`config.mk`:
```
export PLATFORM = ihp-sg13g2
export DESIGN_NAME = genius_sequencer
export DESIGN_NICKNAME = d
export VERILOG_FILES = /design/src/rtl/genius_pkg.sv /design/src/rtl/genius_lfsr.sv /design/src/rtl/genius_sequencer.sv
export SDC_FILE = /design/constraint.sdc
export NUM_CORES = 1
export LEC_CHECK = 0
export BUFFER_PORTS_ARGS = -buffer_cell sg13g2_buf_2
export CORE_UTILIZATION = 35
export CTS_BUF_LIST = sg13g2_buf_8
export CTS_CLUSTER_SIZE = 4
export DETAILED_ROUTE_END_ITERATION = 10
export PLACE_DENSITY_LB_ADDON = 0.2
export SKIP_CTS_REPAIR_TIMING = 1
export SLEW_MARGIN = 10
export SYNTH_ARGS = -nofsm -noshare
export SYNTH_HDL_FRONTEND = slang
export SYNTH_HIERARCHICAL = 1
export SYNTH_SLANG_ARGS = --single-unit
```
`constraint.sdc`:
```
create_clock -name clk -period 4.2 [get_ports clk]
set_input_delay 0.63 -clock clk [delete_from_list [all_inputs] [get_ports clk]]
set_output_delay 0.63 -clock clk [all_outputs]
set_load 0.005 [all_outputs]
```
`src/rtl/genius_pkg.sv`:
```
// Shared state encoding, symbol/memory sizing, LED decode and LFSR taps for the Genius sequencer.
package genius_pkg;

    typedef enum logic [2:0] {
        ST_IDLE  = 3'd0,
        ST_SHOW  = 3'd1,
        ST_GAP   = 3'd2,
        ST_INPUT = 3'd3,
        ST_NEXT  = 3'd4,
        ST_WIN   = 3'd5,
        ST_LOSE  = 3'd6
    } state_e;

    localparam int SYM_W     = 2;
    localparam int MEM_DEPTH = 16;

    // Fibonacci taps 8,6,5,4 expressed as bit positions 7,5,4,3.
    localparam logic [7:0] LFSR_TAPS = 8'b1011_1000;

    function automatic logic [3:0] onehot(input logic [SYM_W-1:0] sym);
        return 4'b0001 << sym;
    endfunction

endpackage

```
`src/rtl/genius_lfsr.sv`:
```
// Free-running 8-bit Fibonacci LFSR supplying random colour symbols.
module genius_lfsr
    import genius_pkg::*;
#(
    parameter logic [7:0] SEED = 8'hA5
) (
    input  logic       clk,
    input  logic       R,
    output logic [7:0] q
);

    // Shift every cycle; the feedback bit enters at the LSB.
    always_ff @(posedge clk or posedge R) begin
        if (R) begin
            q <= SEED;
        end else begin
            q <= {q[6:0], ^(q & LFSR_TAPS)};
        end
    end

endmodule

```
`src/rtl/genius_sequencer.sv`:
```
// Genius (Simon) game controller: grows, plays back and checks a colour sequence.
// Optional per-press timeout is enabled with the GENIUS_TIMEOUT_EN macro.
module genius_sequencer
    import genius_pkg::*;
#(
    parameter int         MAX_ROUND      = 15,
    parameter int         HOLD_CYCLES    = 4,
    parameter logic [7:0] SEED           = 8'hA5,
    parameter int         TIMEOUT_CYCLES = 64
) (
    input  logic       clk,
    input  logic       R,
    input  logic       start,
    input  logic [3:0] btn,
    output logic [3:0] led,
    output logic [3:0] round,
    output logic       busy,
    output logic       input_phase,
    output logic       win,
    output logic       lose
);

    localparam int                HOLD_W     = (HOLD_CYCLES > 1) ? $clog2(HOLD_CYCLES) : 1;
    localparam logic [HOLD_W-1:0] HOLD_LAST  = HOLD_W'(HOLD_CYCLES - 1);
    localparam int                TO_W       = (TIMEOUT_CYCLES > 1) ? $clog2(TIMEOUT_CYCLES) : 1;
    localparam logic [TO_W-1:0]   TO_LAST    = TO_W'(TIMEOUT_CYCLES - 1);
    localparam logic [3:0]        ROUND_LAST = 4'(MAX_ROUND);

    state_e            state_q, state_d;
    logic [3:0]        pos_q, pos_d;
    logic [3:0]        round_q, round_d;
    logic [HOLD_W-1:0] hold_q, hold_d;
    logic [SYM_W-1:0]  mem_q [MEM_DEPTH];
    logic              mem_we;
    logic [3:0]        mem_waddr;
    logic [SYM_W-1:0]  mem_wdata;
    logic [SYM_W-1:0]  show_sym;
    logic [3:0]        led_q, led_d;
    logic              busy_q, busy_d, inp_q, inp_d, win_q, win_d, lose_q, lose_d;
    logic [7:0]        lfsr_s;
    logic              unused_s;
`ifdef GENIUS_TIMEOUT_EN
    logic [TO_W-1:0]   to_q, to_d;
`endif

    genius_lfsr #(.SEED(SEED)) u_lfsr (
        .clk (clk),
        .R   (R),
        .q   (lfsr_s)
    );

    assign unused_s = ^{lfsr_s[7:SYM_W], TO_LAST};

    // Next-state logic plus registered-output decode of the upcoming state.
    always_comb begin
        state_d   = state_q;
        pos_d     = pos_q;
        round_d   = round_q;
        hold_d    = hold_q;
        mem_we    = 1'b0;
        mem_waddr = 4'd0;
        mem_wdata = lfsr_s[SYM_W-1:0];
`ifdef GENIUS_TIMEOUT_EN
        to_d      = (state_q == ST_INPUT) ? to_q : {TO_W{1'b0}};
`endif
        case (state_q)
            ST_IDLE, ST_WIN, ST_LOSE: begin
                if (start) begin
                    mem_we    = 1'b1;
                    mem_waddr = 4'd0;
                    round_d   = 4'd0;
                    pos_d     = 4'd0;
                    hold_d    = {HOLD_W{1'b0}};
                    state_d   = ST_SHOW;
                end else begin
                    state_d   = state_q;
                end
            end
            ST_SHOW: begin
                if (hold_q == HOLD_LAST) begin
                    hold_d  = {HOLD_W{1'b0}};
                    state_d = ST_GAP;
                end else begin
                    hold_d  = hold_q + HOLD_W'(1);
                end
            end
            ST_GAP: begin
                if (hold_q == HOLD_LAST) begin
                    hold_d = {HOLD_W{1'b0}};
                    if (pos_q == round_q) begin
                        pos_d   = 4'd0;
                        state_d = ST_INPUT;
                    end else begin
                        pos_d   = pos_q + 4'd1;
                        state_d = ST_SHOW;
                    end
                end else begin
                    hold_d = hold_q + HOLD_W'(1);
                end
            end
            ST_INPUT: begin
                if (btn == 4'b0000) begin
`ifdef GENIUS_TIMEOUT_EN
                    if (to_q == TO_LAST) begin
                        state_d = ST_LOSE;
                    end else begin
                        to_d    = to_q + TO_W'(1);
                    end
`else
                    state_d = ST_INPUT;
`endif
                end else if (btn == onehot(mem_q[pos_q])) begin
`ifdef GENIUS_TIMEOUT_EN
                    to_d = {TO_W{1'b0}};
`endif
                    if (pos_q == round_q) begin
                        state_d = ST_NEXT;
                    end else begin
                        pos_d   = pos_q + 4'd1;
                    end
                end else begin
                    state_d = ST_LOSE;
                end
            end
            ST_NEXT: begin
                if (round_q == ROUND_LAST) begin
                    state_d   = ST_WIN;
                end else begin
                    round_d   = round_q + 4'd1;
                    mem_we    = 1'b1;
                    mem_waddr = round_q + 4'd1;
                    pos_d     = 4'd0;
                    hold_d    = {HOLD_W{1'b0}};
                    state_d   = ST_SHOW;
                end
            end
            default: begin
                state_d = ST_IDLE;
            end
        endcase

        // Forward a symbol written this cycle so the first lit LED is correct.
        if (mem_we && (mem_waddr == pos_d)) begin
            show_sym = mem_wdata;
        end else begin
            show_sym = mem_q[pos_d];
        end

        case (state_d)
            ST_SHOW: led_d = onehot(show_sym);
            ST_WIN:  led_d = 4'b1111;
            default: led_d = 4'b0000;
        endcase
        busy_d = (state_d == ST_SHOW) || (state_d == ST_GAP) ||
                 (state_d == ST_INPUT) || (state_d == ST_NEXT);
        inp_d  = (state_d == ST_INPUT);
        win_d  = (state_d == ST_WIN);
        lose_d = (state_d == ST_LOSE);
    end

    // State, counters, sequence memory and output registers.
    always_ff @(posedge clk or posedge R) begin
        if (R) begin
            state_q <= ST_IDLE;
            pos_q   <= 4'd0;
            round_q <= 4'd0;
            hold_q  <= {HOLD_W{1'b0}};
            for (int i = 0; i < MEM_DEPTH; i++) begin
                mem_q[i] <= {SYM_W{1'b0}};
            end
            led_q   <= 4'b0000;
            busy_q  <= 1'b0;
            inp_q   <= 1'b0;
            win_q   <= 1'b0;
            lose_q  <= 1'b0;
        end else begin
            state_q <= state_d;
            pos_q   <= pos_d;
            round_q <= round_d;
            hold_q  <= hold_d;
            if (mem_we) begin
                mem_q[mem_waddr] <= mem_wdata;
            end
            led_q   <= led_d;
            busy_q  <= busy_d;
            inp_q   <= inp_d;
            win_q   <= win_d;
            lose_q  <= lose_d;
        end
    end

`ifdef GENIUS_TIMEOUT_EN
    // Per-press idle counter.
    always_ff @(posedge clk or posedge R) begin
        if (R) begin
            to_q <= {TO_W{1'b0}};
        end else begin
            to_q <= to_d;
        end
    end
`endif

    assign led         = led_q;
    assign round       = round_q;
    assign busy        = busy_q;
    assign input_phase = inp_q;
    assign win         = win_q;
    assign lose        = lose_q;

endmodule

```
# ---- Yosys cells after proc, flatten, opt, wreduce, memory -nomap -nowiden
# Cells that the tools add are included.
dict set report word_totals {
  ff_bits 61
  word_cells 111
  out_inout_bits 12
  in_bits 7
}
dict set report op_classes {
  n_bitwise 3
  shift 2
  n_eq_ne 19
  reduce_logical 14
  magnitude_cmp 4
  n_addsub 3
  muxes 40
}
# op count
set op_table {}
lappend op_table {{4-bit two-way mux} 11}
lappend op_table {{32-bit bitwise mux} 1}
lappend op_table {{3-bit two-way mux} 7}
lappend op_table {{2-bit two-way mux} 10}
lappend op_table {{3-bit == test (second input constant)} 6}
lappend op_table {{2-bit binary-select mux with 4-bit select} 2}
lappend op_table {{4-bit case mux with 2 select lines} 2}
lappend op_table {{4-bit case mux with 4 select lines} 1}
lappend op_table {{5-bit greater-or-equal comparator (second input constant)} 3}
lappend op_table {{4-bit inverter with 5-bit output} 3}
lappend op_table {{3-bit case mux with 5 select lines} 1}
lappend op_table {{3-bit by 2-bit == test with 1-bit output (second input constant)} 4}
lappend op_table {{4-bit == test} 3}
lappend op_table {{4-bit by 1-bit adder with 4-bit output (second input constant)} 2}
lappend op_table {{2-bit demux with 4-bit select} 1}
lappend op_table {{8-bit XOR reduction} 1}
lappend op_table {{1-bit by 2-bit << shifter with 4-bit output (first input constant)} 2}
lappend op_table {{3-bit by 1-bit == test with 1-bit output (second input constant)} 2}
lappend op_table {{2-bit case mux with 3 select lines} 1}
lappend op_table {{3-bit AND reduction} 2}
lappend op_table {{5-bit by 1-bit less-than comparator with 1-bit output (second input constant)} 1}
lappend op_table {{4-bit == test (second input constant)} 1}
lappend op_table {{4-bit zero test} 1}
lappend op_table {{2-bit != test (second input constant)} 2}
lappend op_table {{11 further kinds} 15}

# ---- Logic depth before layout (Yosys ltp)
dict set report depth {
  depth_word 16
  depth_mapped 17
  mapped_depth_nobuf 12
}

# ---- Modules after synthesis
# Netlist, hierarchy kept.
# mod seq_area_each_um2 cells_each area_per_inst_um2 n_inst
set by_module_without_submodules {}
lappend by_module_without_submodules {genius_sequencer 2596.4 426 6437.2 1}
lappend by_module_without_submodules {genius_lfsr 391.9 19 479.0 1}

# ---- Worst setup path before layout
# Ideal clock, no wire load.
dict set report synth_timing {
  path_kind {register -> register}
  start {register pos_q[2]}
  end {register led_q[1] (netlist: led[1])}
  path_buffers 4
  stages_incl_launch_ff 16
  setup_ps 129
  arrival_ps 2341
  slack_ps 1730
  synth_period_minus_slack_ps 2470
  required_ps 4071
  cell_sequence {dfrbpq_1 > buf_16 > mux4_1 > a22oi_1 > and2_1 > buf_2 > and2_1 > a221oi_1 > buf_4 > or4_1 > a221oi_1 > buf_8 > mux4_1 > a221oi_1 > nand3b_1 > o21ai_1}
}
dict set report synth_between {
  elab_chain_len 16
  word_cells_on_any_way 33
  cone_classes {add/sub: 1; eq/ne: 5; shift: 2; mux: 22; bitwise: 2; reduce/logical: 1}
}
# element line
set synth_rtl {}
lappend synth_rtl {{start: declaration} genius_sequencer.sv:30} ;# logic [3:0] pos_q, pos_d;
lappend synth_rtl {{start signal: assignment} genius_sequencer.sv:178} ;# pos_q <= pos_d;
lappend synth_rtl {{4-bit inverter with 5-bit output (implied by the code)} genius_sequencer.sv:112} ;# end else if (btn == onehot(mem_q[pos_q])) begin
lappend synth_rtl {{2-bit binary-select mux with 4-bit select} genius_sequencer.sv:112}
lappend synth_rtl {{2-bit two-way mux (implied by the code) (2 in a row)} genius_sequencer.sv:112}
lappend synth_rtl {{1-bit by 2-bit << shifter with 4-bit output} genius_pkg.sv:21} ;# return 4'b0001 << sym;
lappend synth_rtl {{4-bit == test} genius_sequencer.sv:112}
lappend synth_rtl {{4-bit two-way mux} genius_sequencer.sv:112}
lappend synth_rtl {{4-bit two-way mux} genius_sequencer.sv:102} ;# if (btn == 4'b0000) begin
lappend synth_rtl {{4-bit case mux with 4 select lines} genius_sequencer.sv:66} ;# case (state_q)
lappend synth_rtl {{4-bit inverter with 5-bit output (implied by the code)} genius_sequencer.sv:146} ;# show_sym = mem_q[pos_d];
lappend synth_rtl {{2-bit binary-select mux with 4-bit select} genius_sequencer.sv:146}
lappend synth_rtl {{2-bit two-way mux (implied by the code) (2 in a row)} genius_sequencer.sv:146}
lappend synth_rtl {{2-bit two-way mux} genius_sequencer.sv:143} ;# if (mem_we && (mem_waddr == pos_d)) begin
lappend synth_rtl {{1-bit by 2-bit << shifter with 4-bit output} genius_pkg.sv:21}
lappend synth_rtl {{4-bit case mux with 2 select lines *} genius_sequencer.sv:149} ;# case (state_d)
lappend synth_rtl {{named net led_d[1]} genius_sequencer.sv:38} ;# logic [3:0] led_q, led_d;
lappend synth_rtl {{end signal: assignment} genius_sequencer.sv:184} ;# led_q <= led_d;
lappend synth_rtl {{end: declaration} genius_sequencer.sv:38}
# Mark *: on every way through the listed nets, which the timed path passes. The rest lies on a longest branch. The select of a mux whose other input is x is not followed.
# A chain may end at the register's enable or synchronous reset.

# ---- Final worst setup path
# Ends and elaborated chain as after synthesis.

==> impl_metrics.csv <==
group,metric,value,unit
clocking,clock_tree.htree_level_count,4,
min_path,whs_path_depth,1,
grt,grt_pass1_vias,3303,
clocking,clk_pin_slew_worst_paths,0.03,ns
min_path,hold_start,"u_lfsr/q[2]$_DFF_PP1_",
route,post_drt_via_cell_ratio,6.69,
place,dp_hpwl,10.4,mm
clocking,cts_root_buf,"buf_8",
final_layout,fillers,1202,
worst_setup_path,r2r_slack,0.89,ns
logic_synthesis,avgSynthCellArea,15.6,sq um
timing,relSlewSlack,79.4,%
worst_setup_path,critPathCapture,"led[1]$_DFF_PP0_",
power_and_ir_drop,p_int,1.56,mW
worst_setup_path,arrival,3.39,ns
final_layout,drive_gt1_share,7.35,%
route,wl_metal4,230,um
worst_setup_path,r2r_start,"pos_q[2]$_DFF_PP0_",
final_layout,diodes,0,
timing,worstMarginPinSlew,0.516,ns
power_and_ir_drop,switching_power,0.597,mW
timing,finalHoldViolations,0,
route,drt_iter0_drc,157,
worst_setup_path,cp_max_fo,8,
timing,period_needed,3.31,ns
worst_setup_path,path_common_cell,"a221oi_1",
worst_setup_path,critPathSlowestCell,"a221oi_1",
clocking,clk_latency,0.23,ns
route,route.detailed.drc,0,
grt,grt_antenna_before_repair,0,
worst_setup_path,crit_chain,"buf_1 -> mux4_1 -> a22oi_1 -> and2_1 -> and2_1 -> a221oi_1 -> or4_1 -> a221oi_1 -> buf_1 -> mux4_1 -> a221oi_1 -> nand3b_1 -> o21ai_1",
final_layout,mostFrequentLayoutCells,"61 x dfrbpq_1, 54 x nand2_1, 52 x o21ai_1, 50 x inv_1, 35 x buf_1",
grt,grt_max_degree,17,
grt,grt_pass1_wl,21.1,mm
route,wire_per_inst,27.0,um
worst_setup_path,worst_path_largest_cell_delay,0.45,ns
logic_synthesis,syn-num-nets,451,
power_and_ir_drop,comb_power_share,32.3,%
power_and_ir_drop,p_leak,757,nW
logic_synthesis,syn_area,6910,sq um
timing,clock.fmax,0.302,GHz
final_layout,mostFrequentLayoutCell,"dfrbpq_1",
job,max-cap-violations,0,
worst_setup_path,reg2reg_depth,13,
floorplanning,rows,36,
worst_setup_path,r2r_end,"led[1]$_DFF_PP0_",
power_and_ir_drop,power_frac_seq,46.0,%
worst_setup_path,cp-end-kind,"register",
floorplanning,die_height,176,um
clocking,clk_path_buf_depth,2,
clocking,cts_tree,"done",
clocking,cts_made_buffers,17,
worst_setup_path,path_delay_family,"compound AO/OA/AOI/OAI gates",
floorplanning,ios,19,
route,wl_metal2,7.01,mm
route,wl_metal3,5.99,mm
status,violations,"max-fanout violations",
power_and_ir_drop,p_per_area,289,nW/um^2
route,drt_pass1_iterations,4,
power_and_ir_drop,clkPwrFrac,21.7,%
floorplanning,die_area,30800,sq um
floorplanning,die_x,176,um
floorplanning,initial_core_util,36.2,%
status,status,"complete, but fails checks",
final_layout,nets,496,
timing,drv_fanout,1,
timing,finClkSkew,0.00981,ns
place,globalplace.congestion,0.455,
route,via_count,3279,
worst_setup_path,crit_cells,13,
timing,rsz0062_at_grt,"false",
final_layout,area_growth,7.88,%
power_and_ir_drop,ir_drop,3250,uV
floorplanning,core,19100,sq um
timing,finalCritPeriodShare,78.8,%
min_path,worstHoldPathType,"reg2reg",
power_and_ir_drop,switching_share,27.7,%
worst_setup_path,startpoint_type,"register",
worst_setup_path,crit_start,"pos_q[2]$_DFF_PP0_",
worst_setup_path,critPathBufInv,2,
power_and_ir_drop,total_power,2.16,mW
grt,grt.total_usage,6.00,%
timing,fin_tns_setup,0,ns
timing,whs,0.221,ns
timing,slew_violations,0,
floorplanning,tap_cells,0,
clocking,cts.sinks,61,
worst_setup_path,worstPathRequired,4.28,ns
place,port-buffer-count,18,
logic_synthesis,synth_warnings,4,
timing,setup_viol_count_final,0,
route,drt-total-wl,13.2,mm
route,ant_nets,0,
grt,grt_overflow,0,
worst_setup_path,critPathKind,"reg2reg",
logic_synthesis,synthCells,444,
## power by group through the flow
stage,combinational (mW),sequential (mW),clock [mW]
after floorplan,0.568,0.972,0
after global placement,0.693,0.997,0
after detailed placement,0.697,0.998,0
after CTS,0.700,0.991,0.475
after global routing,0.778,0.999,0.497
final,0.697,0.991,0.468
## stage by stage
step | cell area (sq um) | worst slack (ns) | util, % | std cells
finish | 7460 | 0.890 | 39.1 | 490
global route | 7460 | 0.630 | 39.1 | 490
CTS | 7460 | 0.916 | 39.1 | 490
detailed placement | 7040 | 0.931 | 36.9 | 470
global placement | 7040 | 1.06 | 36.9 | 470
floorplan | 6910 | 1.73 | - | 444
## cell type report
class | count | area, sq um | share of cell area, %
Clock inverter | 3 | 16.3 | 0.219
Clock buffer | 17 | 401 | 5.38
Timing Repair Buffer | 53 | 417 | 5.60
Sequential cell | 61 | 2990 | 40.1
Inverter | 47 | 256 | 3.43
Multi-Input combinational cell | 309 | 3380 | 45.3
## metal layers
layer	up-vias	share of wire [%]	global-route usage, %
Metal5	-	0.015	0
Metal4	2	1.7	0
Metal3	67	45	9.79
Metal2	1536	53	14.7
Metal1	1674	-	-
## flip-flops by register name (all words and copies together), names as in the netlist, 2 cells and up
| register | cells |
|---|---|
| hold_q | 2 |
| led | 4 |
| mem_q | 32 |
| pos_q | 4 |
| round | 4 |
| state_q | 3 |
| u_lfsr/q | 8 |
## worst min-delay path by stage
stage,end,slack [ns]
2_1_floorplan,u_lfsr/q[4]$_DFF_PP0_,0.20
3_3_place_gp,u_lfsr/q[4]$_DFF_PP0_,0.22
3_5_place_dp,u_lfsr/q[7]$_DFF_PP1_,0.21
4_1_cts,u_lfsr/q[4]$_DFF_PP0_,0.22
5_1_grt,u_lfsr/q[3]$_DFF_PP0_,0.24
6_report,u_lfsr/q[3]$_DFF_PP0_,0.22
Note: power is estimated with default switching activity, not from simulation.
